## config.mk

```make
export PLATFORM = ihp-sg13g2
export DESIGN_NAME = mipi_rffe_master
export DESIGN_NICKNAME = d
export VERILOG_FILES = /design/src/rtl/mipi_rffe_master.sv
export SDC_FILE = /design/constraint.sdc
export NUM_CORES = 1
export LEC_CHECK = 0
export ABC_AREA = 1
export BUFFER_PORTS_ARGS = -buffer_cell sg13g2_buf_2
export CORE_UTILIZATION = 55
export CTS_CLUSTER_SIZE = 5
export DETAILED_ROUTE_END_ITERATION = 10
export GPL_TIMING_DRIVEN = 0
export PLACE_DENSITY = 0.78
export REMOVE_ABC_BUFFERS = 1
export SLEW_MARGIN = 30
export SYNTH_ARGS = -nofsm -noshare
export SYNTH_HDL_FRONTEND = slang
export SYNTH_SLANG_ARGS = --single-unit
```

## constraint.sdc

```tcl
create_clock -name clk -period 3.1 [get_ports clk]
set_clock_uncertainty 0.2 [all_clocks]
set_input_delay 0.62 -clock clk [delete_from_list [all_inputs] [get_ports clk]]
set_output_delay 0.62 -clock clk [all_outputs]
set_load 0.03 [all_outputs]
```

## src/rtl/mipi_rffe_master.sv

```systemverilog
// MIPI RFFE register read/write master: SSC, command frame, data frame, bus park.
// Define MIPI_RFFE_PARITY_CHECK_EN to flag odd-parity errors on read data.
module mipi_rffe_master #(
    parameter int CLK_DIV = 2
) (
    input  logic       clk,
    input  logic       rst,
    input  logic       cmd_vd,
    input  logic       cmd_rd,
    input  logic [3:0] cmd_sa,
    input  logic [4:0] cmd_addr,
    input  logic [7:0] cmd_wdata,
    output logic       busy,
    output logic       done,
    output logic [7:0] rd_data,
    output logic       rd_err,
    output logic       sclk,
    output logic       sdo,
    output logic       sdo_en,
    input  logic       sdi
);

    typedef enum logic [2:0] {
        S_IDLE,
        S_SSC,
        S_CMD,
        S_WDATA,
        S_RPARK,
        S_RDATA,
        S_PARK
    } state_t;

    localparam logic [8:0] HALF = 9'(CLK_DIV);
    localparam logic [8:0] LAST = 9'(2 * CLK_DIV - 1);

    state_t     state_q, state_d, state_nxt;
    logic [3:0] bit_q, bit_d, bit_last;
    logic [8:0] cnt_q, cnt_d;
    logic       last_cyc;

    logic       rd_q;
    logic [3:0] sa_q;
    logic [4:0] addr_q;
    logic [7:0] wd_q;
    logic [7:0] rx_q;
    logic [7:0] rd_data_q;
    logic       busy_q, done_q;
    logic       sclk_q, sdo_q, sdo_en_q;
    logic       sclk_d, sdo_d, sdo_en_d;

    logic [11:0] frame;
    logic        cmd_par, wd_par;

    assign frame    = {sa_q, 2'b01, rd_q, addr_q};
    assign cmd_par  = ~^frame;
    assign wd_par   = ~^wd_q;
    assign last_cyc = (cnt_q == LAST);

    always_comb begin
        bit_last  = 4'd0;
        state_nxt = S_IDLE;
        unique case (state_q)
            S_SSC: begin
                bit_last  = 4'd1;
                state_nxt = S_CMD;
            end
            S_CMD: begin
                bit_last  = 4'd12;
                state_nxt = rd_q ? S_RPARK : S_WDATA;
            end
            S_WDATA: begin
                bit_last  = 4'd8;
                state_nxt = S_PARK;
            end
            S_RPARK: begin
                bit_last  = 4'd0;
                state_nxt = S_RDATA;
            end
            S_RDATA: begin
                bit_last  = 4'd8;
                state_nxt = S_PARK;
            end
            default: begin
                bit_last  = 4'd0;
                state_nxt = S_IDLE;
            end
        endcase
    end

    // Position (state, slot, cycle) for the next clock; outputs are derived from it.
    always_comb begin
        state_d = state_q;
        bit_d   = bit_q;
        cnt_d   = last_cyc ? 9'd0 : cnt_q + 9'd1;
        if (state_q == S_IDLE) begin
            cnt_d = 9'd0;
            bit_d = 4'd0;
            if (cmd_vd) begin
                state_d = S_SSC;
            end
        end else if (last_cyc) begin
            if (bit_q == bit_last) begin
                bit_d   = 4'd0;
                state_d = state_nxt;
            end else begin
                bit_d = bit_q + 4'd1;
            end
        end
    end

    always_comb begin
        sdo_d    = 1'b0;
        sdo_en_d = 1'b0;
        unique case (state_d)
            S_SSC: begin
                sdo_d    = (bit_d == 4'd0);
                sdo_en_d = 1'b1;
            end
            S_CMD: begin
                sdo_d    = (bit_d < 4'd12) ? frame[4'd11 - bit_d] : cmd_par;
                sdo_en_d = 1'b1;
            end
            S_WDATA: begin
                sdo_d    = (bit_d < 4'd8) ? wd_q[3'(4'd7 - bit_d)] : wd_par;
                sdo_en_d = 1'b1;
            end
            S_RPARK: begin
                // Release the line for the turnaround once sclk goes high.
                sdo_en_d = (cnt_d < HALF);
            end
            S_PARK: begin
                sdo_en_d = ~rd_q;
            end
            default: begin
                sdo_d    = 1'b0;
                sdo_en_d = 1'b0;
            end
        endcase
        sclk_d = (state_d != S_IDLE) && (state_d != S_SSC) && (cnt_d >= HALF);
    end

`ifdef MIPI_RFFE_PARITY_CHECK_EN
    logic par_q;
    logic rd_err_q;
`endif

    always_ff @(posedge clk) begin
        if (rst) begin
            state_q   <= S_IDLE;
            bit_q     <= 4'd0;
            cnt_q     <= 9'd0;
            rd_q      <= 1'b0;
            sa_q      <= 4'd0;
            addr_q    <= 5'd0;
            wd_q      <= 8'd0;
            rx_q      <= 8'd0;
            rd_data_q <= 8'd0;
            busy_q    <= 1'b0;
            done_q    <= 1'b0;
            sclk_q    <= 1'b0;
            sdo_q     <= 1'b0;
            sdo_en_q  <= 1'b0;
`ifdef MIPI_RFFE_PARITY_CHECK_EN
            par_q     <= 1'b0;
            rd_err_q  <= 1'b0;
`endif
        end else begin
            state_q  <= state_d;
            bit_q    <= bit_d;
            cnt_q    <= cnt_d;
            busy_q   <= (state_d != S_IDLE);
            done_q   <= (state_q == S_PARK) && last_cyc;
            sclk_q   <= sclk_d;
            sdo_q    <= sdo_d;
            sdo_en_q <= sdo_en_d;
            if (state_q == S_IDLE && cmd_vd) begin
                rd_q   <= cmd_rd;
                sa_q   <= cmd_sa;
                addr_q <= cmd_addr;
                wd_q   <= cmd_wdata;
            end
            if (state_q == S_RDATA && last_cyc) begin
                if (bit_q < 4'd8) begin
                    rx_q <= {rx_q[6:0], sdi};
                end
`ifdef MIPI_RFFE_PARITY_CHECK_EN
                if (bit_q == 4'd8) begin
                    par_q <= sdi;
                end
`endif
            end
            if (state_q == S_PARK && last_cyc) begin
                if (rd_q) begin
                    rd_data_q <= rx_q;
                end
`ifdef MIPI_RFFE_PARITY_CHECK_EN
                rd_err_q <= rd_q & ~(^{rx_q, par_q});
`endif
            end
        end
    end

    assign busy    = busy_q;
    assign done    = done_q;
    assign rd_data = rd_data_q;
    assign sclk    = sclk_q;
    assign sdo     = sdo_q;
    assign sdo_en  = sdo_en_q;
`ifdef MIPI_RFFE_PARITY_CHECK_EN
    assign rd_err  = rd_err_q;
`else
    assign rd_err  = 1'b0;
`endif

endmodule

```

==> tab_implementation.tex <==
\begin{tabular}{lr}
\hline
Metric & Value \\
\hline
\multicolumn{2}{l}{\textbf{Drt}} \\
\quad Via count normalized by instance count & about 5.4 \\
\quad Total via count in the routed design & approximately 2600 \\
\quad Post-route ant nets & 0 \\
\quad DRC violation count after routing & 0 \\
\quad Initial DRT Pass Iterations & 4 \\
\quad Total wire length after detailed routing & about 9000 µm \\
\quad Avg WL per Cell & approximately 19 µm \\
\quad 1st-iter DRT viols & between 100 and 150 \\
\multicolumn{2}{l}{\textbf{Finish}} \\
\quad Final std cells w/o fill & 477 \\
\quad Synthesis-to-finish area growth & 16.4\% \\
\quad Final \#Nets & 500 \\
\quad Final Cell Area & 0.00625 mm² \\
\quad \# diodes & 0 \\
\quad Utilization of the core after routing & 0.672 \\
\quad Share of final-layout standard cells stronger than drive strength 1 & 0.115 \\
\multicolumn{2}{l}{\textbf{Placement}} \\
\quad Place WS & 913 ps \\
\quad Post-placement cell area & 0.00611 mm² \\
\quad Dpl hpwl & 7210 µm \\
\quad Quantity of I/O buffers inserted on ports & 34 \\
\quad Global placer's final weighted congestion & 0.500 \\
\quad DP Cell Count & 467 \\
\multicolumn{2}{l}{\textbf{Synthesis}} \\
\quad Dominant cells by area after synthesis & sg13g2\_dfrbpq\_1 (50\%), sg13g2\_a21oi\_1 (8.4\%), sg13g2\_o21ai\_1 (6.9\%) \\
\quad Number of flip-flops and latches in the synthesized netlist & 55 \\
\quad Number of instances in the synthesized netlist & 373 \\
\quad Largest area contributor in the netlist & sg13g2\_dfrbpq\_1 \\
\quad Yosys Warn Count & 1 \\
\quad Portion of netlist area occupied by mux cells & 0 \\
\quad Xor and xnor area share after synthesis & 0.0487 \\
\quad Cell area after synthesis & 0.00537 mm² \\
\quad Portion of the post-synthesis area used by sequential elements & 0.502 \\
\quad Avg Inst Size Synth & 14.4 µm² \\
\quad Largest family of logic cells by synthesized area & simple AND/OR/NAND/NOR gates \\
\quad Simple logic cell fraction of the synthesized area & 0.220 \\
\quad Unique masters post-synth & 25 \\
\quad Area share of the largest cell type after synthesis & 0.502 \\
\quad Compound-gate portion of the synthesized area & 0.158 \\
\quad Commonest register cell after synthesis & sg13g2\_dfrbpq\_1 \\
\multicolumn{2}{l}{\textbf{Floorplanning}} \\
\quad Tap Cells & 0 \\
\quad Starting Density & 0.577 \\
\quad Number of cell rows & 25 \\
\quad Number of top-level pins & 36 \\
\quad Horizontal die dimension & 134 µm \\
\quad Die footprint & 0.0179 mm² \\
\quad DIE HEIGHT & 134 µm \\
\quad Core footprint & $\sim$0.0093 mm² \\
\multicolumn{2}{l}{\textbf{STA}} \\
\quad Fmax & 504 MHz \\
\quad Portion of the clock cycle consumed by the worst path in the final layout & 0.640 \\
\quad Fin. max-slew vios & 0 \\
\quad Post-route minimum period & about 2000 ps \\
\quad Max-fanout violation count & 0 \\
\quad Final worst-path setup slack & 1120 ps \\
\quad Setup Total Neg Slack & 0 ps \\
\quad Setup violation total in the final timing report & 0 \\
\quad Final-report hold violation count & 0 \\
\quad Setup repair after global routing missed its margin & no \\
\quad Hold WS & between 100 and 150 ps \\
\quad Rel. slew slack & 0.881 \\
\quad Least-Margin Pin Slew & roughly 300 ps \\
\multicolumn{2}{l}{\textbf{Clock network}} \\
\quad Maximum level of the CTS H-tree & 3 \\
\quad Clock latency on the worst-skew pair & 230 ps \\
\quad Cts repair resizes & 0 \\
\quad Number of CTS-inserted buffers & 9 \\
\quad Sinks on Clock Net & 55 \\
\quad Number of setup buffers added after CTS & 0 \\
\quad Clock-pin slew on the worst setup and hold paths & about 50 ps \\
\quad Clock tree from TritonCTS & done \\
\quad Cts hold-fix bufs & 0 \\
\quad Clock Root Buffer & sg13g2\_buf\_4 \\
\quad Clock tree buffer depth & 2 \\
\multicolumn{2}{l}{\textbf{Global route}} \\
\quad Vias in the first global route & 2665 \\
\quad Wire length of the first global-routing pass & 15000 µm \\
\quad Metal2 Usage GRT & 0.183 \\
\quad Metal3 layer usage reported by global route & 0.117 \\
\quad Total global routing track utilization & 0.0732 \\
\quad Largest net degree at the start of global routing & 9 \\
\quad Layer carrying the most global-route usage & Metal2 \\
\quad Antenna violations before repair & 0 \\
\quad GR Util Metal4 & 0 \\
\quad Global route total overflow & 0 \\
\multicolumn{2}{l}{\textbf{Critical path}} \\
\quad Type of origin of the critical path & flip-flop \\
\quad Largest driver fanout on the critical path & 6 \\
\quad Critical path depth in cells & 12 \\
\quad Critical Path Max Stage Delay & 340 ps \\
\quad Count of cells along the worst register-to-register path & 12 \\
\quad CP most frequent cell & sg13g2\_nand3\_1 \\
\quad Required time of the worst setup path & 3000 ps \\
\quad Cells along the critical path & nor2\_2, nand3\_1, nor2b\_2, xnor2\_1, nand3\_1, nor2\_2, a21oi\_1, nand3\_1, nand2\_1, nand2\_1, nand3\_1, a21oi\_1 \\
\quad CP delay by family, top & simple AND/OR/NAND/NOR gates \\
\quad Crit end category & flip-flop \\
\quad Setup CP Type & reg2reg \\
\quad Buf/Inv on CP & 0 \\
\quad Slowest stage cell on the critical path & sg13g2\_nand3\_1 \\
\quad Arr. time, crit path & 1890 ps \\
\multicolumn{2}{l}{\textbf{Power and ir drop}} \\
\quad Worst supply voltage drop on vdd & 0.00193 V \\
\quad Final Power & 1.37 mW \\
\quad Leakage power of the design & 216 nW \\
\quad PD cells & 219 mW/mm² \\
\multicolumn{2}{l}{\textbf{Outcome}} \\
\quad Result of the run & finished, final reports clean \\
\multicolumn{2}{l}{\textbf{Run}} \\
\quad Number of maximum-capacitance constraint violations & 0 \\
\multicolumn{2}{l}{\textbf{Hold path}} \\
\quad Min-Delay Path Class & reg2reg \\
\quad Hold depth & 1 \\
\hline
\end{tabular}
[cell families (layout without fill, tap and decap cells)]
kind of cell	count (synthesis)	in the layout
buffers and inverters	62	112
and+or+nand+nor	143	143
AOI/OAI and AO/OA	93	93
other	2	56
DFF	55	55
xor gates and xnor gates	18	18
[worst register-to-register path, stage delays in order, from the launching register on]
cell and delay, ps:
sg13g2_dfrbpq_1 230, sg13g2_nor2_2 90, sg13g2_nand3_1 100, sg13g2_nor2b_2 110, sg13g2_xnor2_1 270, sg13g2_nand3_1 340, sg13g2_nor2_2 130, sg13g2_a21oi_1 80
sg13g2_nand3_1 50, sg13g2_nand2_1 70, sg13g2_nand2_1 40, sg13g2_nand3_1 80, sg13g2_a21oi_1 80
[flip-flops by register name, indices dropped and copies added (netlist names), 3 cells and up]
signal,count
addr_q,5
rx_q,8
sa_q,4
rd_data,8
bit_q,4
cnt_q,9
wd_q,8
state_q,3
[synthesized netlist by cell type (2+ instances only)]
library cell and count:
sg13g2_inv_2 3, sg13g2_nor4_1 2, sg13g2_nor2_2 3, sg13g2_xnor2_1 14, sg13g2_nand2_1 43, sg13g2_dfrbpq_1 55, sg13g2_nor3_1 11, sg13g2_inv_1 46
sg13g2_buf_1 12, sg13g2_xor2_1 4, sg13g2_nand4_1 3, sg13g2_a21oi_1 50, sg13g2_nor2b_2 3, sg13g2_a22oi_1 2, sg13g2_nor3_2 2, sg13g2_and2_1 5
sg13g2_nand3_1 21, sg13g2_nor2_1 43, sg13g2_o21ai_1 41, sg13g2_nor2b_1 3, sg13g2_nand2b_1 3
[where the power goes]
| part | internal (mW) | total (mW) | switching, mW |
|---|---|---|---|
| Clock | 0.108 | 0.253 | 0.145 |
| Sequential | 0.987 | 1.00 | 0.0130 |
| Combinational | 0.0475 | 0.117 | 0.0697 |
[metal layers]
metal / vias up / routed length [µm]
Metal5: - / 18
Metal4: 2 / 197
Metal3: 51 / 4020
Metal2: 1094 / 4810
Metal1: 1412 / -
[area by class of cell]
type                            count  area [µm²]
Clock buffer                        9         131
Clock inverter                      1        5.44
Fill cell                         475        3050
Inverter                           49         272
Multi-Input combinational cell    254        2290
Sequential cell                    55        2690
Tie cell                           56         406
Timing Repair Buffer               53         446
[placed cells by master, fill, tap and decap left out]
| cell | count |
|---|---|
| sg13g2_a21oi_1 | 50 |
| sg13g2_nand4_1 | 3 |
| sg13g2_nor3_1 | 11 |
| sg13g2_dfrbpq_1 | 55 |
| sg13g2_nand2_2 | 1 |
| sg13g2_nor2b_1 | 3 |
| sg13g2_inv_2 | 3 |
| sg13g2_xor2_1 | 4 |
| sg13g2_tielo | 1 |
| sg13g2_buf_4 | 9 |
| sg13g2_buf_2 | 34 |
| sg13g2_nor2_1 | 43 |
| sg13g2_inv_1 | 47 |
| sg13g2_nor3_2 | 2 |
| sg13g2_xnor2_1 | 14 |
| sg13g2_tiehi | 55 |
| sg13g2_nor4_1 | 2 |
| sg13g2_nand2_1 | 43 |
| sg13g2_nor2b_2 | 3 |
| sg13g2_o21ai_1 | 41 |
| sg13g2_nand3_1 | 21 |
| sg13g2_a22oi_1 | 2 |
| sg13g2_buf_1 | 19 |
| sg13g2_nand2b_1 | 3 |
| sg13g2_nor2_2 | 3 |
| sg13g2_and2_1 | 5 |
[worst paths after layout]
check	from	end	slack [ps]
worst min-delay path	cnt_q[0]	cnt_q[0]	100
worst max-delay path	cnt_q[7]	sdo	1120
worst min register to register	cnt_q[0]	cnt_q[0]	100
worst max register to register	cnt_q[7]	sdo	1120
Note: power is estimated with default switching activity, not from simulation.
